===== config.mk =====
export PLATFORM = asap7
export DESIGN_NAME = pipeline_hazard_ctrl
export DESIGN_NICKNAME = d
export VERILOG_FILES = /design/src/rtl/pipeline_hazard_ctrl.sv
export SDC_FILE = /design/constraint.sdc
export NUM_CORES = 1
export LEC_CHECK = 0
export ABC_CLOCK_PERIOD_IN_PS = 1280
export BUFFER_PORTS_ARGS = -buffer_cell BUFx2_ASAP7_75t_R
export CAP_MARGIN = 10
export CORE_MARGIN = 1.5
export CORE_UTILIZATION = 30
export CORNER = WC
export DETAILED_ROUTE_END_ITERATION = 8
export GPL_ROUTABILITY_DRIVEN = 0
export MAX_ROUTING_LAYER = M5
export PLACE_DENSITY = 0.61
export REMOVE_ABC_BUFFERS = 1
export SLEW_MARGIN = 20
export SYNTH_ARGS = -nofsm -noshare
export SYNTH_HDL_FRONTEND = slang
export SYNTH_SLANG_ARGS = --single-unit

===== constraint.sdc =====
# times in ps, capacitances in fF
create_clock -name clk -period 1280 [get_ports clk]
set_input_delay 192 -clock clk [delete_from_list [all_inputs] [get_ports clk]]
set_output_delay 192 -clock clk [all_outputs]
set_load 10 [all_outputs]

===== src/rtl/pipeline_hazard_ctrl.sv =====
`default_nettype none
// ============================================================================
// Module      : pipeline_hazard_ctrl
// Description : Sequencing controller for the 5-stage pipeline. Produces the
//               enables and clears for PC, IF/ID, ID/EX and EX/MEM, handles
//               memory freeze, redirect flush, load-use stall and HLT drain,
//               and keeps saturating stall and flush counters.
// Revision    : 1.0 - initial release
// ============================================================================
module pipeline_hazard_ctrl #(
    parameter int DRAIN_CYCLES = 4,
    parameter int CNT_W        = 16
) (
    input  logic             clk,
    input  logic             rst,
    input  logic [3:0]       id_rs,
    input  logic [3:0]       id_rt,
    input  logic             id_use_rs,
    input  logic             id_use_rt,
    input  logic             id_hlt,
    input  logic             ex_MemRead,
    input  logic [3:0]       ex_Rd,
    input  logic             mem_redirect,
    input  logic             mem_req,
    input  logic             mem_ready,
    output logic             pc_write_en,
    output logic             if_id_write_en,
    output logic             if_id_clear,
    output logic             id_ex_write_en,
    output logic             id_ex_clear,
    output logic             ex_mem_write_en,
    output logic             ex_mem_clear,
    output logic             halted,
    output logic [CNT_W-1:0] stall_count,
    output logic [CNT_W-1:0] flush_count
);

    localparam int c_DRAIN_W = $clog2(DRAIN_CYCLES + 1);

    typedef enum logic [1:0] {
        S_RUN    = 2'd0,
        S_DRAIN  = 2'd1,
        S_HALTED = 2'd2
    } state_t;

    state_t               r_state_q;
    state_t               w_state_d;
    logic [c_DRAIN_W-1:0] r_drain_q;
    logic [c_DRAIN_W-1:0] w_drain_d;
    logic [CNT_W-1:0]     r_stall_q;
    logic [CNT_W-1:0]     w_stall_d;
    logic [CNT_W-1:0]     r_flush_q;
    logic [CNT_W-1:0]     w_flush_d;

    logic w_freeze;
    logic w_load_use;

    assign w_freeze = mem_req & ~mem_ready;

    // Register 0 is hardwired, so a load targeting it never creates a hazard.
    assign w_load_use = ex_MemRead && (ex_Rd != 4'd0) &&
                        ((id_use_rs && (id_rs == ex_Rd)) ||
                         (id_use_rt && (id_rt == ex_Rd)));

    assign stall_count = r_stall_q;
    assign flush_count = r_flush_q;

    always_comb begin
        w_state_d       = r_state_q;
        w_drain_d       = r_drain_q;
        w_stall_d       = r_stall_q;
        w_flush_d       = r_flush_q;
        pc_write_en     = 1'b0;
        if_id_write_en  = 1'b0;
        if_id_clear     = 1'b0;
        id_ex_write_en  = 1'b0;
        id_ex_clear     = 1'b0;
        ex_mem_write_en = 1'b0;
        ex_mem_clear    = 1'b0;
        halted          = 1'b0;

        if (rst) begin
            if_id_clear  = 1'b1;
            id_ex_clear  = 1'b1;
            ex_mem_clear = 1'b1;
        end else begin
            case (r_state_q)
                S_RUN: begin
                    if (w_freeze) begin
                        // everything holds
                    end else if (mem_redirect) begin
                        pc_write_en  = 1'b1;
                        if_id_clear  = 1'b1;
                        id_ex_clear  = 1'b1;
                        ex_mem_clear = 1'b1;
                        if (r_flush_q != {CNT_W{1'b1}}) begin
                            w_flush_d = r_flush_q + CNT_W'(1);
                        end
                    end else if (w_load_use) begin
                        id_ex_clear     = 1'b1;
                        ex_mem_write_en = 1'b1;
                        if (r_stall_q != {CNT_W{1'b1}}) begin
                            w_stall_d = r_stall_q + CNT_W'(1);
                        end
                    end else if (id_hlt) begin
                        // HLT moves into ID/EX while fetch stops behind it.
                        if_id_clear     = 1'b1;
                        id_ex_write_en  = 1'b1;
                        ex_mem_write_en = 1'b1;
                        w_state_d       = S_DRAIN;
                        w_drain_d       = c_DRAIN_W'(DRAIN_CYCLES);
                    end else begin
                        pc_write_en     = 1'b1;
                        if_id_write_en  = 1'b1;
                        id_ex_write_en  = 1'b1;
                        ex_mem_write_en = 1'b1;
                    end
                end

                S_DRAIN: begin
                    if (w_freeze) begin
                        // drain counter holds while memory stalls
                    end else if (mem_redirect) begin
                        // An older branch squashed the HLT: resume normal flow.
                        pc_write_en  = 1'b1;
                        if_id_clear  = 1'b1;
                        id_ex_clear  = 1'b1;
                        ex_mem_clear = 1'b1;
                        if (r_flush_q != {CNT_W{1'b1}}) begin
                            w_flush_d = r_flush_q + CNT_W'(1);
                        end
                        w_state_d = S_RUN;
                        w_drain_d = '0;
                    end else begin
                        if_id_clear     = 1'b1;
                        id_ex_write_en  = 1'b1;
                        ex_mem_write_en = 1'b1;
                        w_drain_d       = r_drain_q - c_DRAIN_W'(1);
                        if (r_drain_q == c_DRAIN_W'(1)) begin
                            w_state_d = S_HALTED;
                        end
                    end
                end

                S_HALTED: begin
                    halted = 1'b1;
                end

                default: begin
                    w_state_d = S_RUN;
                end
            endcase
        end
    end

    always_ff @(posedge clk) begin
        if (rst) begin
            r_state_q <= S_RUN;
            r_drain_q <= '0;
            r_stall_q <= '0;
            r_flush_q <= '0;
        end else begin
            r_state_q <= w_state_d;
            r_drain_q <= w_drain_d;
            r_stall_q <= w_stall_d;
            r_flush_q <= w_flush_d;
        end
    end

endmodule
`default_nettype wire


Yosys cells after proc, flatten, opt, wreduce, memory -nomap -nowiden. Cells that the tools add are included.

Bitwise gates (word level): 5. Reduce and logical (&&, ||, !) cells: 13. Multiplexer cells: 52. $add $sub $neg: 3. Eq/ne operators: 13.

Operators by type and width (number): $mux W1 (33); $add A16 B1 Y16 const B (2); $ne A16 B16 Y1 const B (2); $mux W3 (6); $mux W2 (7); $ne A2 B2 Y1 const B (5); $eq A4 B4 Y1 (2); $pmux W1 S2 (4); $reduce_and A7 Y1 (1); $pmux W2 S3 (1); $pmux W3 S2 (1); $reduce_and A6 Y1 (1); $reduce_and A5 Y1 (1); $logic_and A1 B1 Y1 (4); $not A1 Y1 (4); $reduce_and A4 Y1 (1); $reduce_bool A4 Y1 (1); $eq A3 B1 Y1 const B (1); $ne A3 B3 Y1 const B (1); $sub A3 B1 Y3 const B (1); $eq A2 B1 Y1 const B (1); $eq A2 B2 Y1 const B (1); $logic_not A2 Y1 (1); $reduce_bool A2 Y1 (1); other kinds (3) (3).

Output and inout port bits: 40. Flip-flop bits (word level): 37. Input bits: 21. Word-level logic and storage cells: 90.

Logic depth before layout (Yosys ltp). Gate-level depths: netlist (run 1).

Depth in word-level cells: 9. Gate-level depth with buffers: 8. Mapped depth without buffers: 6.

Worst setup path after synthesis (run 1). Ideal clock, no wire load.

Path kind: input-to-output. Start: input port id_rs[2]. End: output port if_id_clear. Cell stages on the path: 7. Path buffers: 1. Data required time: 1088.0 ps. Slack: 551.1 ps. Arrival time: 536.9 ps. Cells stage by stage: XNOR2x2 -> OA211x2 -> AND4x1 -> NOR2x1 -> BUFx2 -> AO21x1 -> AO21x1.

Longest elaborated chain between the ends: 9.

Ends and longest elaborated chain: start, declared (line 16) `input logic [3:0] id_rs,`; $eq A4 B4 Y1 (line 62) `((id_use_rs && (id_rs == ex_Rd)) ||`; $logic_and A1 B1 Y1 (line 62); $logic_or A1 B1 Y1 (line 62); $logic_and A1 B1 Y1 (line 61) `assign w_load_use = ex_MemRead && (ex_Rd != 4'd0) &&`; $mux W1 (line 99) `end else if (w_load_use) begin`; $mux W1 (line 91) `end else if (mem_redirect) begin`; $mux W1 (line 89) `if (w_freeze) begin`; $pmux W1 S2 (line 87) `case (r_state_q)`; $mux W1 (line 82) `if (rst) begin`; end, declared (line 28) `output logic if_id_clear,`.

No other way between the ends.

Worst setup path after layout (run 1).
Start: input port rst. End: output port if_id_write_en.

Longest elaborated chain between the ends: 1.

Ends and longest elaborated chain: start, declared (line 15) `input logic rst,`; $mux W1 (line 82); end, declared (line 27) `output logic if_id_write_en,`.

No other way between the ends.

==> results of run 1 <==
==> logic make-up after synthesis <==
family          count (synthesis)  synth area share, %
compound gates                 62                 21.6
xor+xnor                       10                 4.83
buf+inv                        75                 12.8
flops                          37                 32.5
simple gates                   96                 28.3
==> layout by cell type (no fill, tap or decap), types with 7 or more instances in the layout <==
| master | netlist | layout |
|---|---|---|
| XNOR2x2 | 10 | 10 |
| DFFHQNx1 | 37 | 37 |
| OR3x1 | 16 | 16 |
| OA21x2 | 14 | 14 |
| NAND2x1 | 11 | 11 |
| OAI21x1 | 9 | 9 |
| OA211x2 | 15 | 15 |
| INVx1 | 51 | 51 |
| AO21x1 | 11 | 11 |
| BUFx2 | 15 | 67 |
| AND3x1 | 19 | 19 |
| OR4x2 | 7 | 7 |
==> routing by layer <==
metal | vias to the layer above | share of wire (%)
M1 | 1051 | -
M2 | 1295 | 44
M3 | 145 | 42
M4 | 31 | 10
M5 | 0 | 3.2
M6 | 0 | 0
M7 | - | 0
==> power groups by stage <==
stage | clock, W | sequential, W | combinational, W
final | 0.0000139 | 0.0000280 | 0.0000104
after global routing | 0.0000152 | 0.0000280 | 0.0000109
after CTS | 0.0000143 | 0.0000280 | 0.0000104
after detailed placement | 0 | 0.0000292 | 0.0000104
after global placement | 0 | 0.0000292 | 0.0000103
after floorplan | 0 | 0.0000291 | 0.00000766
==> flip-flops by register name, indices dropped and copies added (netlist names) <==
signal / count
flush_count: 16
r_drain_q: 3
r_state_q: 2
stall_count: 16
==> worst max-delay path by stage <==
stage / endpoint / startpoint
finish: if_id_write_en / rst
global route: if_id_write_en / rst
CTS: if_id_write_en / rst
detailed placement: if_id_write_en / rst
global placement: pc_write_en / ex_Rd[2]
floorplan: if_id_clear / id_rs[2]
==> through the flow <==
step                      setup slack [ps]   power, W
after detailed placement               514  0.0000396
after CTS                              512  0.0000527
after global routing                   494  0.0000541
after floorplan                        508  0.0000367
after global placement                 448  0.0000394
final                                  515  0.0000522
==> area by class of cell <==
type	instances	area, µm²	area share, %
multi-input cells	168	18.2	46.9
well taps	76	2.22	5.72
flip-flops and latches	37	10.8	27.9
inverters	51	2.23	5.76
repair buffers	63	4.71	12.2
clock inverters	2	0.175	0.452
clock buffers	6	0.437	1.13
==> worst max-delay path: stages <==
cell and delay (ps):
BUFx2 56, INVx1 38, BUFx2 97, AND3x1 72, AND4x1 51, BUFx2 62
==> impl_metrics.py, run 1 <==
metrics = {
    "die": {
        "coreArea_um2": 107,
        "die_x_um": 13.5,
        "rows": 38,
        "initial_core_util_pct": 30.9,
        "die_h_um": 13.5,
        "ios": 61,
        "die-area_um2": 183,
    },
    "worst_setup_path": {
        "path_class": "in2out",
        "crit_path_start_kind": "primary input",
        "worst-endpoint-required_ps": 1088,
        "endpoint_kind": "output port",
        "reg2reg_to": "stall_count[7]",
        "r2r-start": "stall_count[0]",
        "cp.arrival_ps": 573,
        "crit_fanout": 30,
        "rrSetupSlack_ps": 771,
        "reg2regPathDepth": 6,
    },
    "cells_and_area": {
        "final_layout_size_suffix_gt1_share_pct": 41.0,
        "final_area_um2": 38.7,
        "fill_cells": 566,
        "fin_nets": 347,
        "final_util_pct": 36.0,
        "antennaDiodeCount": 0,
        "finalNonFillerCells": 403,
        "syn_to_final_growth_pct": 16.6,
    },
    "logic_synthesis": {
        "synth.most_common_cell": "INVx1",
        "synth-seq-cells": 37,
        "postSynth.asyncResetShare_pct": 0,
        "ys_types": 34,
        "synthTopCellsByCount": "INVx1 (51), DFFHQNx1 (37), AND3x1 (19)",
        "synthFlopType": "DFFHQNx1",
        "synth_area_leaders": "DFFHQNx1 (32%), INVx1 (6.7%), OA211x2 (5.3%)",
        "syn_area_per_cell_um2": 0.119,
        "yosysWarnings": 1,
        "synth_top_cell_by_area": "DFFHQNx1",
        "synth_top_area_share_pct": 32.5,
        "synthCells": 280,
        "ys_seq_area_share_pct": 32.5,
        "mappedNetlistArea_um2": 33.2,
    },
    "global_routing": {
        "grt_pass1_wl_um": 1120,
        "m4_usage_pct": 2.67,
        "grt.overflow.total": 0,
        "first_global_vias": 2437,
        "grt_max_degree": 31,
        "use_m3_pct": 8.06,
        "busiest_layer": "M2",
        "grt_use_total_pct": 6.10,
        "grtUsagem2_pct": 11.1,
    },
    "drt": {
        "wl_m3_um": 291,
        "drc": 0,
        "totalWireLength_um": 696,
        "drt_iter0_drc": 66,
        "wl_m4_um": 73,
        "vias_per_cell": 6.26,
        "drtPass1Iterations": 3,
        "vias": 2522,
        "ant_nets": 0,
        "wl_m2_um": 309,
        "wire_per_inst_um": 1.73,
    },
    "timing": {
        "max_clock_freq_mhz": 1310,
        "skew_ps": 10.2,
        "min_period_over_period_pct": 59.8,
        "rsz0062_at_grt": "no",
        "finalSetupTns_ps": 0,
        "worst_pin_slew_ps": 161,
        "hold_viol_final": 0,
        "period_needed_ps": 765,
        "maxSlewViolCount": 0,
        "setup_viol": 0,
        "maxSlewHeadroom_pct": 49.8,
        "whs_ps": 90.5,
    },
    "pwr": {
        "p_clk_share_pct": 26.6,
        "ir_drop_mv": 0.442,
        "powerDensity_mw_per_mm2": 1350,
        "p_comb_share_pct": 19.8,
        "seq_power_share_pct": 53.6,
        "switching_power_w": 0.0000158,
        "p_leak_nw": 506,
        "swShare_pct": 30.2,
        "power.internal_w": 0.0000360,
    },
    "place": {
        "placed_cell_area_um2": 38.1,
        "place.port_buffers": 60,
        "dp_hpwl_um": 548,
        "dp.cells": 395,
    },
    "worst_hold_path": {
        "hp-class": "reg2reg",
        "hold_end": "flush_count[15]",
        "holdPathStages": 1,
        "hp-start": "flush_count[15]",
    },
    "clock_tree": {
        "cts_tree": "built",
        "clock_path_buffers": 2,
        "clkSinkCount": 37,
        "path_clk_slew_ps": 53,
        "clk-insertion-delay-late_ps": 82,
        "h-tree-depth": 2,
        "cts_hold_buffers": 0,
        "cts_made_buffers": 5,
        "cts-resized-gates": 0,
        "root_buffer": "BUFx2",
        "cts_setup_buffers": 0,
    },
    "flow_run": {
        "drv_cap": 0,
    },
    "status": {
        "status": "complete, no violations",
    },
}
Power figures use the tool's default switching activity.
==> inputs of run 2 (changes only) <==
--- a/config.mk
+++ b/config.mk
@@ -5,7 +5,8 @@
 export SDC_FILE = /design/constraint.sdc
 export NUM_CORES = 1
 export LEC_CHECK = 0
-export ABC_CLOCK_PERIOD_IN_PS = 1280
+export ABC_AREA = 1
+export ABC_CLOCK_PERIOD_IN_PS = 730
 export BUFFER_PORTS_ARGS = -buffer_cell BUFx2_ASAP7_75t_R
 export CAP_MARGIN = 10
 export CORE_MARGIN = 1.5
@@ -14,7 +15,7 @@
 export DETAILED_ROUTE_END_ITERATION = 8
 export GPL_ROUTABILITY_DRIVEN = 0
 export MAX_ROUTING_LAYER = M5
-export PLACE_DENSITY = 0.61
+export PLACE_DENSITY = 0.6
 export REMOVE_ABC_BUFFERS = 1
 export SLEW_MARGIN = 20
 export SYNTH_ARGS = -nofsm -noshare
==> constraint.sdc (replaced) <==
# times in ps, capacitances in fF
create_clock -name clk -period 730 [get_ports clk]
set_input_delay 109.5 -clock clk [delete_from_list [all_inputs] [get_ports clk]]
set_output_delay 109.5 -clock clk [all_outputs]
set_load 10 [all_outputs]
==> run 2 against run 1 <==
Via count grew 8.0%; global-route usage shrank 0.17 points; final cell count grew 17%; clock power grew 99%; combinational power grew 120%; die area grew 17%; hold slack lost 13 ps; largest cell class unchanged.
==> impl_metrics.py, run 2 <==
metrics = {
    "global_routing": {
        "busiest_layer": "M2",
        "grt_pass1_wl_um": 1260,
        "grt_use_total_pct": 5.93,
        "grtUsagem2_pct": 10.0,
        "m4_usage_pct": 2.89,
        "first_global_vias": 2651,
        "grt.overflow.total": 0,
        "grt_max_degree": 17,
        "use_m3_pct": 8.15,
    },
    "logic_synthesis": {
        "yosysWarnings": 1,
        "synth.most_common_cell": "INVx1",
        "synthFlopType": "DFFHQNx1",
        "synth-seq-cells": 37,
        "synth_area_leaders": "DFFHQNx1 (27%), XOR2x2 (7.9%), OAI21x1 (7.5%)",
        "ys_seq_area_share_pct": 26.6,
        "mappedNetlistArea_um2": 40.5,
        "postSynth.asyncResetShare_pct": 0,
        "synth_top_area_share_pct": 26.6,
        "synth_top_cell_by_area": "DFFHQNx1",
        "synthCells": 327,
        "syn_area_per_cell_um2": 0.124,
        "synthTopCellsByCount": "INVx1 (43), DFFHQNx1 (37), NOR2x1 (32)",
        "ys_types": 30,
    },
    "clock_tree": {
        "h-tree-depth": 2,
        "clock_path_buffers": 2,
        "root_buffer": "BUFx4",
        "path_clk_slew_ps": 32,
        "cts_tree": "built",
        "cts-resized-gates": 0,
        "cts_made_buffers": 5,
        "cts_setup_buffers": 0,
        "cts_hold_buffers": 0,
        "clk-insertion-delay-late_ps": 81,
        "clkSinkCount": 37,
    },
    "timing": {
        "rsz0062_at_grt": "no",
        "skew_ps": 5.19,
        "hold_viol_final": 0,
        "period_needed_ps": 569,
        "maxSlewHeadroom_pct": 37.3,
        "maxSlewViolCount": 0,
        "max_clock_freq_mhz": 1760,
        "setup_viol": 0,
        "finalSetupTns_ps": 0,
        "min_period_over_period_pct": 78.0,
        "worst_pin_slew_ps": 201,
    },
    "pwr": {
        "p_total_w": 0.000101,
        "power.internal_w": 0.0000699,
        "seq_power_share_pct": 49.3,
        "p_clk_share_pct": 27.5,
        "ir_drop_mv": 0.574,
        "powerDensity_mw_per_mm2": 2120,
        "switching_power_w": 0.0000303,
        "p_comb_share_pct": 23.2,
        "swShare_pct": 30.0,
        "p_leak_nw": 569,
    },
    "worst_hold_path": {
        "hp-class": "reg2reg",
    },
    "die": {
        "coreArea_um2": 131,
        "initial_core_util_pct": 30.9,
        "die_x_um": 14.6,
        "rows": 42,
        "ios": 61,
        "die-area_um2": 214,
        "die_h_um": 14.6,
    },
    "cells_and_area": {
        "final_layout_size_suffix_gt1_share_pct": 38.3,
        "area.sequential_um2": 10.8,
        "fill_cells": 681,
        "multiInputGateArea_um2": 26.5,
        "syn_to_final_growth_pct": 17.2,
        "fin_nets": 410,
        "antennaDiodeCount": 0,
        "layout_common_cells": "BUFx2 (64), INVx1 (43), DFFHQNx1 (37), NOR2x1 (32), NAND2x1 (28)",
        "final_common_cell": "BUFx2",
    },
    "worst_setup_path": {
        "path_class": "reg2out",
        "r2r-start": "stall_count[4]",
        "crit_fanout": 5,
        "crit_path_start_kind": "register",
        "cp-endpoint": "if_id_write_en",
        "reg2reg_to": "stall_count[0]",
        "crit_start": "r_state_q[1]",
        "worst-endpoint-required_ps": 621,
        "rrSetupSlack_ps": 167,
        "reg2regPathDepth": 8,
        "cp.arrival_ps": 460,
        "endpoint_kind": "output port",
    },
    "drt": {
        "drc": 0,
        "wire_per_inst_um": 1.64,
        "vias_per_cell": 5.76,
        "ant_nets": 0,
        "drt_iter0_drc": 41,
        "vias": 2724,
        "drtPass1Iterations": 3,
        "totalWireLength_um": 778,
    },
    "flow_run": {
        "drv_cap": 0,
    },
    "place": {
        "dp_hpwl_um": 637,
        "place.port_buffers": 60,
    },
    "status": {
        "status": "complete, no violations",
    },
}
-- run 2: stage by stage --
step / hold WS (ps) / util, % / area (µm²) / setup WS (ps) / cells
final: 77.7 / 36.2 / 47.5 / 161 / 473
after global routing: 80.1 / 36.2 / 47.5 / 138 / 473
after CTS: 78.9 / 36.2 / 47.5 / 155 / 473
after detailed placement: 78.6 / 35.7 / 46.8 / 168 / 466
after global placement: 78.3 / 35.7 / 46.8 / 176 / 466
after floorplan: 75.7 / - / 39.7 / 185 / 319
-- run 2: how the worst min path moves through the flow --
stage | cells past startpoint | start | to | slack [ps]
detailed placement | 1 | flush_count[10] | flush_count[10] | 79
floorplan | 1 | flush_count[10] | flush_count[10] | 76
global placement | 1 | flush_count[10] | flush_count[10] | 78
finish | 1 | flush_count[10] | flush_count[10] | 78
global route | 1 | flush_count[10] | flush_count[10] | 80
CTS | 1 | flush_count[10] | flush_count[10] | 79
-- run 2: kinds of logic (layout without fill, tap and decap cells) --
kind of cell    after synthesis  count (layout)  share of synthesized area (%)
compound gates               76              76                           20.9
buf+inv                      61             123                           8.06
simple gates                129             129                           34.9
xor+xnor                     24              24                           9.50
flops                        37              37                           26.6
-- run 2: power groups by stage --
stage	clock network, W	registers [W]	logic [W]
finish	0.0000277	0.0000497	0.0000234
global route	0.0000303	0.0000497	0.0000245
CTS	0.0000289	0.0000496	0.0000236
global placement	0	0.0000515	0.0000234
floorplan	0	0.0000513	0.0000180
detailed placement	0	0.0000515	0.0000235
-- run 2: final cells by class --
type / instances / share of cell area (%)
Clock buffer: 7 / 1.47
Inverter: 53 / 5.22
Multi-Input combinational cell: 229 / 55.7
Sequential cell: 37 / 22.7
Tap cell: 84 / 5.16
Timing Repair Buffer: 63 / 9.67
-- run 2: metal layers --
layer	vias up	wire (µm)
M1	1160	-
M2	1418	328
M3	118	335
M4	28	89
M5	0	24
M6	0	0
M7	-	0
-- run 2: critical path, cell delays in order, from the launching register on --
cell      delay, ps
DFFHQNx1        100
INVx1            37
AO21x1           63
NOR2x1           33
AND3x1           46
AND3x1           39
BUFx2            60
==> inputs of run 3 (changes only) <==
--- a/config.mk
+++ b/config.mk
@@ -5,8 +5,8 @@
 export SDC_FILE = /design/constraint.sdc
 export NUM_CORES = 1
 export LEC_CHECK = 0
-export ABC_AREA = 1
-export ABC_CLOCK_PERIOD_IN_PS = 730
+export ABC_AREA = 0
+export ABC_CLOCK_PERIOD_IN_PS = 490
 export BUFFER_PORTS_ARGS = -buffer_cell BUFx2_ASAP7_75t_R
 export CAP_MARGIN = 10
 export CORE_MARGIN = 1.5
@@ -15,7 +15,7 @@
 export DETAILED_ROUTE_END_ITERATION = 8
 export GPL_ROUTABILITY_DRIVEN = 0
 export MAX_ROUTING_LAYER = M5
-export PLACE_DENSITY = 0.6
+export PLACE_DENSITY = 0.63
 export REMOVE_ABC_BUFFERS = 1
 export SLEW_MARGIN = 20
 export SYNTH_ARGS = -nofsm -noshare
==> constraint.sdc (replaced) <==
# times in ps, capacitances in fF
create_clock -name clk -period 490 [get_ports clk]
set_input_delay 73.5 -clock clk [delete_from_list [all_inputs] [get_ports clk]]
set_output_delay 73.5 -clock clk [all_outputs]
set_load 10 [all_outputs]
==> run 3 against run 2 <==
Power up 51%; clock skew grew 3.9 ps; count of clock-buffer cells in the layout unchanged; worst setup slack worse by 150 ps; sequential share of layout area grew 3.8 points; critical path depth increased by 1; combinational power up 17%; cell area decreased by 14%; utilization rose by 1.6 points; via count is 4.1% lower; die area fell by 14%; clock power grew 88%; critical path type is now in2out.
==> impl_metrics.py, run 3 (synthesis results as in run 1) <==
metrics = {
    "cells_and_area": {
        "final_common_cell": "BUFx2",
        "antennaDiodeCount": 0,
        "fill_cells": 542,
        "syn_to_final_growth_pct": 22.3,
        "finalNonFillerCells": 425,
        "fin_nets": 369,
        "layout_common_cells": "BUFx2 (87), INVx1 (51), DFFHQNx1 (37), AND3x1 (19), OR3x1 (16)",
        "final_layout_size_suffix_gt1_share_pct": 44.7,
    },
    "timing": {
        "rsz0062_at_grt": "no",
        "maxSlewViolCount": 0,
        "worst_pin_slew_ps": 144,
        "hold_viol_final": 0,
        "max_clock_freq_mhz": 2080,
        "skew_ps": 9.13,
        "setup_viol": 0,
        "maxSlewHeadroom_pct": 55.0,
        "finalSetupTns_ps": 0,
        "min_period_over_period_pct": 98.0,
        "period_needed_ps": 480,
    },
    "die": {
        "initial_core_util_pct": 30.9,
        "coreArea_um2": 107,
        "die_x_um": 13.5,
        "die_h_um": 13.5,
        "ios": 61,
        "rows": 38,
        "die-area_um2": 183,
    },
    "worst_setup_path": {
        "path_class": "in2out",
        "worst-endpoint-required_ps": 417,
        "reg2regPathDepth": 7,
        "endpoint_kind": "output port",
        "crit_fanout": 5,
        "crit_chain": "BUFx2 -> XNOR2x2 -> AND3x1 -> AND4x1 -> NOR2x1 -> AO33x2 -> BUFx2",
        "crit_path_start_kind": "primary input",
        "path_common_cell": "BUFx2",
        "cp.arrival_ps": 407,
        "cpPeakStageDelay_ps": 65,
        "slowest_stage": "AO33x2",
    },
    "drt": {
        "totalWireLength_um": 715,
        "drt_iter0_drc": 41,
        "ant_nets": 0,
        "vias": 2613,
        "wire_per_inst_um": 1.68,
        "vias_per_cell": 6.15,
        "drtPass1Iterations": 3,
        "drc": 0,
    },
    "place": {
        "dp.cells": 414,
        "place.port_buffers": 60,
        "dp_hpwl_um": 571,
    },
    "pwr": {
        "ir_drop_mv": 2.18,
        "p_leak_nw": 548,
        "powerDensity_mw_per_mm2": 3740,
    },
    "worst_hold_path": {
        "holdPathStages": 2,
        "hp-class": "in2reg",
    },
    "global_routing": {
        "grt_max_degree": 29,
        "first_global_vias": 2482,
        "grt.overflow.total": 0,
        "grt_pass1_wl_um": 1140,
        "grt_use_total_pct": 6.16,
    },
    "clock_tree": {
        "clk-insertion-delay-late_ps": 80,
        "cts_made_buffers": 5,
        "path_clk_slew_ps": 57,
        "h-tree-depth": 2,
        "clock_path_buffers": 2,
        "clkSinkCount": 37,
        "root_buffer": "BUFx2",
        "cts_tree": "built",
        "cts_hold_buffers": 0,
    },
    "flow_run": {
        "drv_cap": 0,
    },
    "status": {
        "status": "complete, no violations",
    },
}
==> run 3: area by class of cell <==
| cell class | instances | area (µm²) | share of cell area, % |
|---|---|---|---|
| clock buffer | 7 | 0.919 | 2.26 |
| clock inverter | 1 | 0.0729 | 0.179 |
| inverter | 51 | 2.23 | 5.49 |
| multi-input combinational | 168 | 18.2 | 44.7 |
| sequential | 37 | 10.8 | 26.5 |
| tap | 76 | 2.22 | 5.45 |
| timing repair buffer | 85 | 6.24 | 15.4 |
==> run 3: path summary, 6_finish.rpt <==
path / start / end / slack (ps)
worst max-delay path: ex_Rd[3] / pc_write_en / 10
worst min-delay path: rst / flush_count[10] / 20
worst max register to register: flush_count[3] / flush_count[7] / 14
worst min register to register: flush_count[15] / flush_count[15] / 88
==> run 3: timing repair <==
action / CTS / global route
gates resized for setup: 0 / 1
hold endpoints to repair: 0 / 0
pin swaps: 0 / 0
setup endpoints to repair: 2 / 3
setup buffers: 2 / 1
==> run 3: through the flow <==
step	cell area (µm²)	total power [W]	util, %	hold slack [ps]	worst slack, ps
2_1_floorplan	31.2	0.0000953	-	64.8	-44.5
3_3_place_gp	39.4	0.000103	36.7	88.4	11.6
3_5_place_dp	39.4	0.000103	36.7	89.1	6.44
4_1_cts	40.6	0.000153	37.7	17.5	9.45
5_1_grt	40.6	0.000156	37.8	13.4	0.790
6_report	40.6	0.000152	37.8	20.3	9.69
==> run 3: metal layers <==
layer	wire length (µm)	global-route usage [%]
M7	0	-
M6	0	-
M5	24	1.48
M4	77	2.54
M3	306	8.61
M2	306	10.6
==> run 3: where the power goes <==
part | total (W) | internal, W | switching, W
clock network | 0.0000521 | 0.0000277 | 0.0000243
logic | 0.0000274 | 0.0000112 | 0.0000158
registers | 0.0000724 | 0.0000714 | 0.000000912
==> run 3: worst max-delay path: cells and delay by family <==
| family | cells | cell delay (ps) |
|---|---|---|
| xor+xnor | 1 | 45 |
| simple gates | 3 | 131 |
| buf+inv | 2 | 89 |
| compound gates | 1 | 65 |
